<file path="config.mk">
export PLATFORM = ihp-sg13g2
export DESIGN_NAME = fifo_wr_arbiter
export DESIGN_NICKNAME = d
export VERILOG_FILES = /design/src/rtl/fifo_wr_arbiter.sv
export SDC_FILE = /design/constraint.sdc
export NUM_CORES = 1
export LEC_CHECK = 0
export CORE_UTILIZATION = 42
export DETAILED_ROUTE_END_ITERATION = 16
export DONT_BUFFER_PORTS = 1
export PLACE_DENSITY = 0.56
export SLEW_MARGIN = 20
export SYNTH_ARGS = -nofsm -noshare
export SYNTH_HDL_FRONTEND = slang
export SYNTH_SLANG_ARGS = --single-unit
</file>
<file path="constraint.sdc">
create_clock -name iWCLK -period 2.2 [get_ports iWCLK]
set_input_delay 0.22 -clock iWCLK [delete_from_list [all_inputs] [get_ports iWCLK]]
set_output_delay 0.22 -clock iWCLK [all_outputs]
set_load 0.005 [all_outputs]
</file>
<file path="src/rtl/fifo_wr_arbiter.sv">
`default_nettype none
// ============================================================================
// Module   : fifo_wr_arbiter
// Brief    : Round-robin burst arbiter for the write port of the dual-clock FIFO.
// Revision : 1.0 - initial release
// ============================================================================
module fifo_wr_arbiter #(
    parameter int DATAWIDTH = 8,
    parameter int NREQ      = 4,
    parameter int MAXBURST  = 4
) (
    input  logic                      iWCLK,
    input  logic                      iWRST,
    input  logic [NREQ-1:0]           iREQ,
    input  logic [NREQ*DATAWIDTH-1:0] iDAT,
    input  logic [NREQ-1:0]           iLAST,
    output logic [NREQ-1:0]           oACK,
    input  logic                      iFULL,
    output logic                      oWINC,
    output logic [DATAWIDTH-1:0]      oWDAT,
    output logic [NREQ-1:0]           oGNT,
    output logic                      oBUSY
);

    localparam int c_GIDX_W = (NREQ > 1) ? $clog2(NREQ) : 1;
    localparam int c_CNT_W  = (MAXBURST > 1) ? $clog2(MAXBURST + 1) : 1;
    localparam logic [c_CNT_W-1:0] c_CNT_LAST = c_CNT_W'(MAXBURST - 1);
    localparam logic [NREQ-1:0]    c_ONE_HOT0 = NREQ'(1);

    typedef enum logic [0:0] {
        ST_IDLE  = 1'b0,
        ST_BURST = 1'b1
    } state_t;

    state_t                r_state,  w_stateNxt;
    logic [NREQ-1:0]       r_gnt,    w_gntNxt;
    logic [c_GIDX_W-1:0]   r_gidx,   w_gidxNxt;
    logic [c_GIDX_W-1:0]   r_rr,     w_rrNxt;
    logic [c_CNT_W-1:0]    r_cnt,    w_cntNxt;

    logic                  w_pickValid;
    logic [c_GIDX_W-1:0]   w_pickIdx;
    logic                  w_acc;
    logic                  w_release;
    logic [DATAWIDTH-1:0]  w_slice [NREQ];

    // (base + off) mod NREQ, with off < NREQ so a single subtraction suffices
    function automatic logic [c_GIDX_W-1:0] wrapAdd(input logic [c_GIDX_W-1:0] base,
                                                    input int                  off);
        int s;
        s = int'(base) + off;
        if (s >= NREQ) begin
            s = s - NREQ;
        end
        return c_GIDX_W'(s);
    endfunction

    generate
        for (genvar k = 0; k < NREQ; k++) begin : g_slice
            assign w_slice[k] = iDAT[k*DATAWIDTH +: DATAWIDTH];
        end
    endgenerate

    // Scan from the highest offset down so the requester nearest rr wins
    always_comb begin
        w_pickValid = 1'b0;
        w_pickIdx   = '0;
        for (int i = NREQ - 1; i >= 0; i--) begin
            if (iREQ[wrapAdd(r_rr, i)]) begin
                w_pickValid = 1'b1;
                w_pickIdx   = wrapAdd(r_rr, i);
            end
        end
    end

    always_comb begin
        w_stateNxt = r_state;
        w_gntNxt   = r_gnt;
        w_gidxNxt  = r_gidx;
        w_rrNxt    = r_rr;
        w_cntNxt   = r_cnt;
        w_acc      = 1'b0;
        w_release  = 1'b0;
        case (r_state)
            ST_IDLE: begin
                if (w_pickValid) begin
                    w_stateNxt = ST_BURST;
                    w_gntNxt   = c_ONE_HOT0 << w_pickIdx;
                    w_gidxNxt  = w_pickIdx;
                    w_cntNxt   = '0;
                end
            end
            ST_BURST: begin
                w_acc = iREQ[r_gidx] & ~iFULL;
                if (w_acc) begin
                    w_cntNxt = c_CNT_W'(r_cnt + 1'b1);
                end
                // A stall on full alone never releases; only LAST, the cap or a withdraw do
                w_release = (w_acc & (iLAST[r_gidx] | (r_cnt == c_CNT_LAST)))
                          | ~iREQ[r_gidx];
                if (w_release) begin
                    w_stateNxt = ST_IDLE;
                    w_gntNxt   = '0;
                    w_rrNxt    = wrapAdd(r_gidx, 1);
                end
            end
            default: begin
                w_stateNxt = ST_IDLE;
                w_gntNxt   = '0;
            end
        endcase
    end

    always_ff @(posedge iWCLK or posedge iWRST) begin
        if (iWRST) begin
            r_state <= ST_IDLE;
            r_gnt   <= '0;
            r_gidx  <= '0;
            r_rr    <= '0;
            r_cnt   <= '0;
        end else begin
            r_state <= w_stateNxt;
            r_gnt   <= w_gntNxt;
            r_gidx  <= w_gidxNxt;
            r_rr    <= w_rrNxt;
            r_cnt   <= w_cntNxt;
        end
    end

    // Write strobes are gated by reset directly so they drop within the reset cycle
    assign oWINC = w_acc & ~iWRST;
    assign oACK  = oWINC ? r_gnt : '0;
    assign oWDAT = w_slice[r_gidx];
    assign oGNT  = r_gnt;
    assign oBUSY = (r_state == ST_BURST);

endmodule
`default_nettype wire

</file>
Yosys cells after proc, flatten, opt, wreduce, memory -nomap -nowiden --
Index checks and enable logic that the tools add are counted.
Cells by class: multipliers 0, divide/modulo/power cells 0, eq/ne operators 4, muxes and demuxes 39, order comparisons 11, shift operators 1, $add $sub $neg 10, reductions and logical operators 4, bitwise logic cells 10
Operators by type and width (count):
- $mux W2 | 9
- $bmux W8 S2 | 1
- $mux W8 | 2
- $ge A3 B3 Y1 const B | 5
- $lt A2 B3 Y1 const B | 5
- $mux W1 | 13
- $bmux W1 S2 | 6
- $mux W4 | 3
- $sub A2 B1 Y2 const B | 5
- $pmux W4 S2 | 1
- $reduce_and A2 Y1 | 4
- $add A2 B1 Y3 const B | 2
- $add A2 B2 Y3 const B | 2
- $mux W3 | 2
- $pmux W3 S2 | 1
- $ne A2 B1 Y1 const B | 2
- $not A1 Y1 | 4
- $shl A1 B2 Y4 const A | 1
- $add A3 B1 Y3 const B | 1
- $and A1 B1 Y1 | 3
- $eq A3 B2 Y1 const B | 1
- $ge A2 B3 Y1 const B | 1
- $not A2 Y3 | 1
- $ne A2 B2 Y1 const B | 1
- 2 further kinds | 3
Storage, ports and cells: output and inout bits 18, latch bits 0, memories 0, input bits 43, ROM bits 0, flip-flop bits (word level) 12, bits in writable memories 0, logic and storage cells 84

Longest topological paths before layout --
Gate-level depths: netlist (run 1).
depth in word-level cells 12, gate-level depth with buffers 7, mapped depth without buffers 5

Least setup slack after synthesis (run 1) --
OpenSTA, ideal clock, no wires.
kind input-to-output, from in iREQ[2], to out oACK[2], cell stages on the path 7, data required time 1.980 ns, buffers on the path 2, setup slack 1.079 ns, arrival 0.901 ns, cells stage by stage nor4_2 -> or2_1 -> buf_2 -> nand3b_1 -> buf_4 -> nor2_2 -> and2_1
Between the ends: word-level cells in the longest chain between the ends 6
RTL lines:
- from (decl) | line 14 | input logic [NREQ-1:0] iREQ,
- $bmux W1 S2 | line 94 | w_acc = iREQ[r_gidx] & ~iFULL;
- $mux W1 (not written as such) | line 94
- $and A1 B1 Y1 | line 94
- $mux W1 | line 84 | case (r_state)
- $and A1 B1 Y1 | line 131 | assign oWINC = w_acc & ~iWRST;
- net oWINC | line 19 | output logic oWINC,
- $mux W4 | line 132 | assign oACK = oWINC ? r_gnt : '0;
- to (decl) | line 17 | output logic [NREQ-1:0] oACK,
The timed path passes the listed nets, and every way through them passes these cells. The select of a mux whose other input is x is not followed.

Worst setup path after layout (run 1) --
from reg r_gidx[0], to out oACK[2]
Between the ends: word-level cells in the longest chain between the ends 6
RTL lines:
- from (decl) | line 37 | logic [c_GIDX_W-1:0] r_gidx, w_gidxNxt;
- from (signal assigned) | line 124 | r_gidx <= w_gidxNxt;
- $bmux W1 S2 | line 94
- $mux W1 (not written as such) | line 94
- $and A1 B1 Y1 | line 94
- $mux W1 | line 84
- $and A1 B1 Y1 | line 131
- net oWINC | line 19
- $mux W4 | line 132
The timed path passes the listed nets, and every way through them passes these cells. The select of a mux whose other input is x is not followed.

==> impl_metrics.toml, run 1 <==
[status]
status = "finished, final reports clean"

[route]
routed_wl_um = 3450
ant_nets = 0
drt_iter0_drc = 21
firstDrtPassIters = 3
wl_metal3_um = 1500
wl_metal4_um = 0
vias = 686
drcViolationCount = 0
wl_metal2_um = 1950
routedWlPerCell_um = 36.3
viasPerCell = 7.22

[critical_path]
max_stage_delay_ns = 0.26
path_cells = "mux4_1 > nand3b_1 > buf_1 > nor2_2 > and2_1"
worstPathArrival_ns = 1.22
rr_worst_depth = 5
critPathLaunchType = "flip-flop"
required_ns = 1.98
ff2ff_setup_slack_ns = 1.02
crit_type = "reg -> out"
cp_slowest_cell = "dfrbpq_1"
end_kind = "output pin"
critPathMaxFanout = 6
timing.rr.end = "r_cnt[1]"
r2r-start = "r_gidx[0]"

[pwr]
peakVddDrop_mv = 6.12
p_total_mw = 1.03
p_leak_nw = 140
power.density_nw_per_um2 = 616

[cts]
post_cts_resized = 0
cts_tree = "done"
cts_root_buf = "buf_2"
cts_buffers = 3
clockBufferDepth = 2
clkSlewWorstSetupHoldPaths_ns = 0.07
insertion_delay_ns = 0.17
clock-sinks = 12
cts.hold.buffers_added = 0
htree_levels = 1
cts_setup_buffers = 0

[floorplanning]
rows = 16
core_area_um2 = 3770
pin_count = 61
chipHeight_um = 97.8
nWellTaps = 0
initial_utilization = 0.439
die_x_um = 97.8
die_area_um2 = 9560

[yosys]
synth_comb_area_leader = "multiplexers"
synth.largest_area_cell = "dfrbpq_1"
synth_area_per_cell_um2 = 17.8
yosys.area_share.simple = 0.239
synth_compound_area_frac = 0.0701
yosys-top-cells-area = "dfrbpq_1 (35%), mux4_1 (21%), mux2_1 (6.6%), nand3_1 (6.0%), nand3b_1 (3.8%)"
synth-main-ff-cell = "dfrbpq_1"
synth_seq_cells = 12
yosysSeqAreaShare = 0.355
yosys_warnings = 1
synth_cells = 93
synth_mux_area_frac = 0.273
yosys-top-cells-count = "dfrbpq_1 (12), nand3_1 (11), mux4_1 (9), inv_1 (8)"
syn_nets = 136
ys_types = 25
netlist_area_um2 = 1660
synth_xor_area_frac = 0.00876
synth.most_common_cell = "dfrbpq_1"
synth_top_area_frac = 0.355

[timing]
period_minus_slack_ns = 1.44
worst_slack_ns = 0.756
worst_pin_slew_ns = 0.366
period_share = 0.656
final-setup-viol-count = 0
slew_violations = 0
drv_fanout = 0
hold_viol_final = 0
skew_ns = 0.00307
tns_ns = 0
rsz0062_at_grt = "false"
fmax_mhz = 693
slew_headroom = 0.854
whs_ns = 0.220

[finish]
fin_cells = 95
antenna_cells = 0
drive_gt1_frac = 0.0526
ff_latch_area_um2 = 588
multi_input_area_um2 = 978
fin_nets = 140
nFillCells = 224
syn2layout_area_growth_pct = 0.548

[global_route]
gr-total-overflow = 0
first_global_vias = 743
grt_usage = 0.0508
antenna_found_initial = 0
grt_pass1_wl_um = 5160
grt_max_degree = 9

[placement]
place_ws_ns = 0.843
place_inst = 92
gp_congestion = 0.556
numPortBuffers = 0
dp_hpwl_um = 2970

[worst_hold_path]
holdPathStages = 3
worstHoldEndpoint = "oGNT[2]"
hp-class = "in -> reg"
worstHoldStart = "iREQ[1]"

[run]
drv_cap = 0
-- registers in the layout, indices dropped and copies added, names as in the netlist --
| register | cells |
|---|---|
| oBUSY | 1 |
| oGNT | 4 |
| r_cnt | 3 |
| r_gidx | 2 |
| r_rr | 2 |
-- cell families (layout without fill, tap and decap cells) --
family                    count (synthesis)  after routing
muxes                                    15             15
and+or+nand+nor                          40             40
AOI/OAI and AO/OA                        12             12
xor gates and xnor gates                  1              1
buffers and inverters                    13             15
DFF                                      12             12
-- placed cells by master (no fill, tap or decap), types with 2 or more instances in the layout --
master,instances
or3_1,3
mux2_1,6
and2_1,2
mux4_1,9
nand3b_1,5
buf_1,4
buf_2,3
nand2_1,6
a21oi_1,5
dfrbpq_1,12
inv_1,8
nand3_1,11
or2_1,2
nor2_1,3
o21ai_1,5
nor3_1,3
-- per-stage QoR --
stage	cell area (um^2)	utilization
after detailed placement	1640	0.434
after global placement	1640	0.434
final	1670	0.441
after floorplan	1660	-
after CTS	1670	0.441
after global routing	1670	0.441
-- cell type report --
class	instances	area share
Multi-Input combinational cell	68	0.587
Timing Repair Buffer	4	0.0174
Clock buffer	3	0.0163
Sequential cell	12	0.353
Inverter	8	0.0261
-- worst max-delay path: cells and delay by family (launching register included) --
kind                   cells  cell delay [ns]
buffers and inverters      1             0.17
flip-flops                 1             0.26
AND/OR/NAND/NOR            3             0.36
multiplexers               1             0.26
-- metal layers --
layer | vias up | part of all wire | GRT usage
Metal4 | 0 | 0 | 0
Metal5 | - | 0 | 0
Metal2 | 319 | 0.56 | 0.130
Metal3 | 0 | 0.44 | 0.0793
Metal1 | 367 | - | -
-- where the power goes --
group          internal, mW  switching (mW)
Sequential            0.428          0.0810
Combinational         0.267           0.181
Clock                0.0273          0.0421
Total                 0.722           0.304
-- worst max-delay path by stage --
stage                   start       to  slack, ns  cells after the start
floorplan             iREQ[2]  oACK[2]       1.08                      7
global placement      iREQ[2]  oACK[2]       0.87                      6
detailed placement    iREQ[2]  oACK[2]       0.84                      6
CTS                 r_gidx[0]  oACK[2]       0.72                      5
global route        r_gidx[0]  oACK[2]       0.60                      5
finish              r_gidx[0]  oACK[2]       0.76                      5
No activity file was read; power rests on OpenSTA's default activity.
==> run 2: changes to the inputs <==
--- a/config.mk
+++ b/config.mk
@@ -5,6 +5,7 @@
 export SDC_FILE = /design/constraint.sdc
 export NUM_CORES = 1
 export LEC_CHECK = 0
+export ABC_AREA = 1
 export CORE_UTILIZATION = 42
 export DETAILED_ROUTE_END_ITERATION = 16
 export DONT_BUFFER_PORTS = 1
==> constraint.sdc (replaced) <==
create_clock -name iWCLK -period 1.4 [get_ports iWCLK]
set_input_delay 0.14 -clock iWCLK [delete_from_list [all_inputs] [get_ports iWCLK]]
set_output_delay 0.14 -clock iWCLK [all_outputs]
set_load 0.005 [all_outputs]
==> impl_metrics.toml, run 2 <==
[status]
status = "finished, final reports clean"

[finish]
fin_util = 0.469
syn2layout_area_growth_pct = 4.95
final_common_cell = "nand2_1"
largest_register_ffs = 4
antenna_cells = 0
ff_latch_area_um2 = 591
drive_gt1_frac = 0.0733
nFillCells = 289
mostFrequentLayoutCells = "nand2_1 (44), o21ai_1 (32), inv_1 (22), a21oi_1 (17), nor2_1 (16)"
multi_input_area_um2 = 1160
fin_nets = 236
fin_cells = 191

[floorplanning]
nWellTaps = 0
pin_count = 61
core_area_um2 = 4350
chipHeight_um = 103
initial_utilization = 0.446
die_x_um = 103
rows = 17
die_area_um2 = 10600

[yosys]
netlist_area_um2 = 1940
syn_nets = 220
synth.most_common_cell = "nand2_1"
yosys_warnings = 1
ys_types = 22
synth_seq_cells = 12
synth_top_area_frac = 0.303
synth_cells = 177
synth-main-ff-cell = "dfrbpq_1"
yosys-top-cells-area = "dfrbpq_1 (30%), nand2_1 (16%), o21ai_1 (15%), a21oi_1 (7.9%), inv_1 (6.2%)"
yosys-top-cells-count = "nand2_1 (44), o21ai_1 (32), inv_1 (22), a21oi_1 (17), nor2_1 (16)"
yosysSeqAreaShare = 0.303
synth.largest_area_cell = "dfrbpq_1"
synth_area_per_cell_um2 = 11.0

[route]
vias = 1119
viasPerCell = 5.86
routed_wl_um = 4370
routedWlPerCell_um = 22.9
drt_iter0_drc = 78
wl_metal2_um = 2370
ant_nets = 0
wl_metal4_um = 52
wl_metal3_um = 1950
firstDrtPassIters = 4
drcViolationCount = 0

[placement]
place_ws_ns = 0.193
numPortBuffers = 0
dp_hpwl_um = 3690
place_inst = 183
gp_congestion = 0.584

[cts]
cts_tree = "done"
clkSlewWorstSetupHoldPaths_ns = 0.07
cts_buffers = 3
clock-sinks = 12
htree_levels = 1
insertion_delay_ns = 0.17
cts_root_buf = "buf_2"
clockBufferDepth = 2

[critical_path]
end_kind = "output pin"
max_stage_delay_ns = 0.22
worstPathArrival_ns = 1.14
crit_buf_inv = 2
cp_slowest_cell = "dfrbpq_2"
critPathLaunchType = "flip-flop"
required_ns = 1.26
critPathMaxFanout = 6
path_cells = "buf_2 > a21oi_1 > o21ai_1 > a21oi_2 > nand2_1 > nor2_1 > inv_1 > nor2b_1"
crit_type = "reg -> out"
cp_top_family = "compound AO/OA/AOI/OAI gates"

[pwr]
power.density_nw_per_um2 = 970
peakVddDrop_mv = 7.30
p_leak_nw = 148

[run]
drv_cap = 0

[timing]
fmax_mhz = 784
slew_headroom = 0.900
period_share = 0.911
hold_viol_final = 0
worst_slack_ns = 0.125
rsz0062_at_grt = "false"
final-setup-viol-count = 0
drv_fanout = 0
slew_violations = 0
tns_ns = 0
period_minus_slack_ns = 1.28
worst_pin_slew_ns = 0.250
skew_ns = 0.00337

[global_route]
grt_usage = 0.0587
antenna_found_initial = 0
first_global_vias = 1147
grt_max_degree = 9
grt_pass1_wl_um = 6950
gr-total-overflow = 0

[worst_hold_path]
hp-class = "in -> reg"
run 2: changes by cell type after synthesis, sizes merged, moves of 4 or more:
cell    delta
a21oi     +14
inv       +17
mux2       -6
mux4       -9
nand2     +39
nand3      -7
nand3b     -4
nor2      +13
nor2b      +5
o21ai     +27
run 2: worst paths after layout:
check | to | cells after the start | slack, ns | start
setup / recovery | oACK[2] | 8 | 0.12 | r_gidx[0]
hold / removal | r_cnt[2] | 3 | 0.15 | iFULL
setup reg to reg | oGNT[1] | 9 | 0.16 | r_rr[0]
hold reg to reg | r_cnt[1] | 2 | 0.29 | r_cnt[1]
max in group asynchronous | r_cnt[0] | 2 | 0.89 | iWRST
min in group asynchronous | oGNT[2] | 1 | 0.19 | iWRST
run 2: timing repair:
action	CTS	global route
setup buffers	0	5
gates resized for setup	0	3
endpoints found under the setup margin	0	4
hold buffers	0	0
run 2: layout make-up:
class,count,share of cell area
Clock buffer,3,0.0134
Inverter,25,0.0712
Timing Repair Buffer,16,0.0579
Sequential cell,12,0.290
Multi-Input combinational cell,135,0.567
run 2: where the power goes:
group	total, mW	switching, mW	internal (mW)
sequential	0.771	0.0903	0.680
combinational	1.09	0.681	0.406
clock	0.119	0.0757	0.0432
run 2: cells by family (layout without fill, tap and decap cells):
| group | Yosys count | after routing | share of synthesized area |
|---|---|---|---|
| buffers and inverters | 30 | 44 | 0.102 |
| flip-flops | 12 | 12 | 0.303 |
| AND/OR/NAND/NOR | 80 | 80 | 0.322 |
| XOR/XNOR | 2 | 2 | 0.0150 |
| AO/OA/AOI/OAI | 53 | 53 | 0.258 |
run 2: stage by stage:
step                      power [mW]  hold WS [ns]  cell area, um^2
after global routing            2.18         0.149             2040
final                           1.98         0.152             2040
after floorplan                 1.62         0.261             1940
after global placement          1.80         0.274             1970
after detailed placement        1.83         0.281             1970
after CTS                       1.95         0.147             2000
run 2: worst reg2reg max path, stage delays in order, from the launching register on:
cell	delay, ns
dfrbpq_1	0.25
buf_1	0.14
o21ai_1	0.17
nand2_1	0.11
nand2_1	0.06
nand2_1	0.05
nand2_1	0.04
nand2_1	0.13
nand3b_1	0.14
nand2_1	0.04
run 2: routing by layer:
layer   GRT usage  vias to the layer above  part of all wire
Metal1          -                      603                 -
Metal2      0.146                      495              0.54
Metal3     0.0952                       21              0.45
Metal4          0                        0             0.012
Metal5          0                        -                 0
==> run 3: changes to the inputs <==
==> constraint.sdc (replaced) <==
create_clock -name iWCLK -period 1.3 [get_ports iWCLK]
set_input_delay 0.13 -clock iWCLK [delete_from_list [all_inputs] [get_ports iWCLK]]
set_output_delay 0.13 -clock iWCLK [all_outputs]
set_load 0.005 [all_outputs]
==> impl_metrics.toml, run 3 (synthesis results as in run 2) <==
[timing]
period_share = 0.908
worst_slack_ns = 0.119
worst_pin_slew_ns = 0.236
slew_violations = 0
hold_viol_final = 0
final-setup-viol-count = 0
drv_fanout = 0
slew_headroom = 0.906
rsz0062_at_grt = "false"
tns_ns = 0
period_minus_slack_ns = 1.18
fmax_mhz = 847
skew_ns = 0.00107

[finish]
fin_nets = 232
final_common_cell = "nand2_1"
final_cell_area_um2 = 2020
nFillCells = 298
fin_cells = 187
multi_input_area_um2 = 1170
ff_latch_area_um2 = 593
largest_register_ffs = 4
antenna_cells = 0
mostFrequentLayoutCells = "nand2_1 (43), o21ai_1 (32), inv_1 (21), a21oi_1 (17), nor2_1 (15)"
syn2layout_area_growth_pct = 4.11
drive_gt1_frac = 0.0963

[placement]
place_ws_ns = 0.104
dp_hpwl_um = 3830
numPortBuffers = 0
place_area_um2 = 1970
gp_congestion = 0.593
place_inst = 183

[cts]
clock-sinks = 12
cts.hold.buffers_added = 0
cts_tree = "done"
htree_levels = 1
clkSlewWorstSetupHoldPaths_ns = 0.07
clockBufferDepth = 2
cts_root_buf = "buf_2"
cts_buffers = 3
insertion_delay_ns = 0.17

[global_route]
grt_usage = 0.0588
grt_pass1_wl_um = 7110
grt_max_degree = 9
first_global_vias = 1150
antenna_found_initial = 0
gr-total-overflow = 0

[critical_path]
critPathMaxFanout = 8
cp_slowest_cell = "dfrbpq_2"
crit_type = "reg -> out"
critPathLaunchType = "flip-flop"
max_stage_delay_ns = 0.22
required_ns = 1.17
ff2ff_setup_slack_ns = 0.13
end_kind = "output pin"
worstPathArrival_ns = 1.05
path_cells = "inv_2 > buf_1 > buf_1 > a21oi_1 > o21ai_1 > o21ai_1"

[route]
viasPerCell = 5.82
drt_iter0_drc = 38
ant_nets = 0
vias = 1089
wl_metal2_um = 2510
routed_wl_um = 4420
drcViolationCount = 0
wl_metal3_um = 1880
firstDrtPassIters = 4
wl_metal4_um = 33
highest-signal-layer = "Metal4"
routedWlPerCell_um = 23.6

[floorplanning]
core_area_um2 = 4350
rows = 17
die_x_um = 103
die_area_um2 = 10600
initial_utilization = 0.446
pin_count = 61
chipHeight_um = 103
nWellTaps = 0

[pwr]
peakVddDrop_mv = 7.09
p_leak_nw = 149
power.density_nw_per_um2 = 1040

[run]
drv_cap = 0

[worst_hold_path]
hp-class = "in -> reg"

[status]
status = "finished, final reports clean"
-- run 3: metal layers --
| layer | up-vias | track usage |
|---|---|---|
| Metal3 | 9 | 0.0866 |
| Metal2 | 483 | 0.158 |
| Metal4 | 0 | 0 |
| Metal1 | 597 | - |
| Metal5 | - | 0 |
-- run 3: layout make-up --
type | count | area share
Multi-Input combinational cell | 135 | 0.577
Sequential cell | 12 | 0.294
Inverter | 25 | 0.0727
Clock buffer | 3 | 0.0135
Timing Repair Buffer | 12 | 0.0431
-- run 3: power breakdown --
group	internal, mW	switching (mW)
combinational	0.421	0.725
sequential	0.736	0.108
clock	0.0463	0.0751
-- run 3: timing repair --
item                                    in CTS  in global routing
gates resized for setup                      1                  6
cloned                                       0                  0
endpoints found under the setup margin       4                 13
setup buffers                                0                  1
-- run 3: final timing paths --
check / start / to / depth (start not counted)
max: r_gidx[0] / oWDAT[5] / 6
min: iFULL / r_cnt[2] / 3
max reg2reg: r_rr[0] / oGNT[1] / 10
min reg2reg: r_cnt[1] / r_cnt[1] / 2
max in group asynchronous: iWRST / r_rr[1] / 2
min in group asynchronous: iWRST / oGNT[0] / 1
-- run 3: through the flow --
step | power, mW | utilization | hold WS (ns)
floorplan | 1.74 | - | 0.261
global placement | 1.95 | 0.453 | 0.280
detailed placement | 1.98 | 0.453 | 0.294
CTS | 2.11 | 0.459 | 0.139
global route | 2.32 | 0.465 | 0.154
finish | 2.11 | 0.465 | 0.154
-- run 3: worst max-delay path: cells and delay by family, from the launching register on --
kind / cells / cell delay [ns]
buf+inv: 3 / 0.43
compound gates: 3 / 0.23
flops: 1 / 0.22
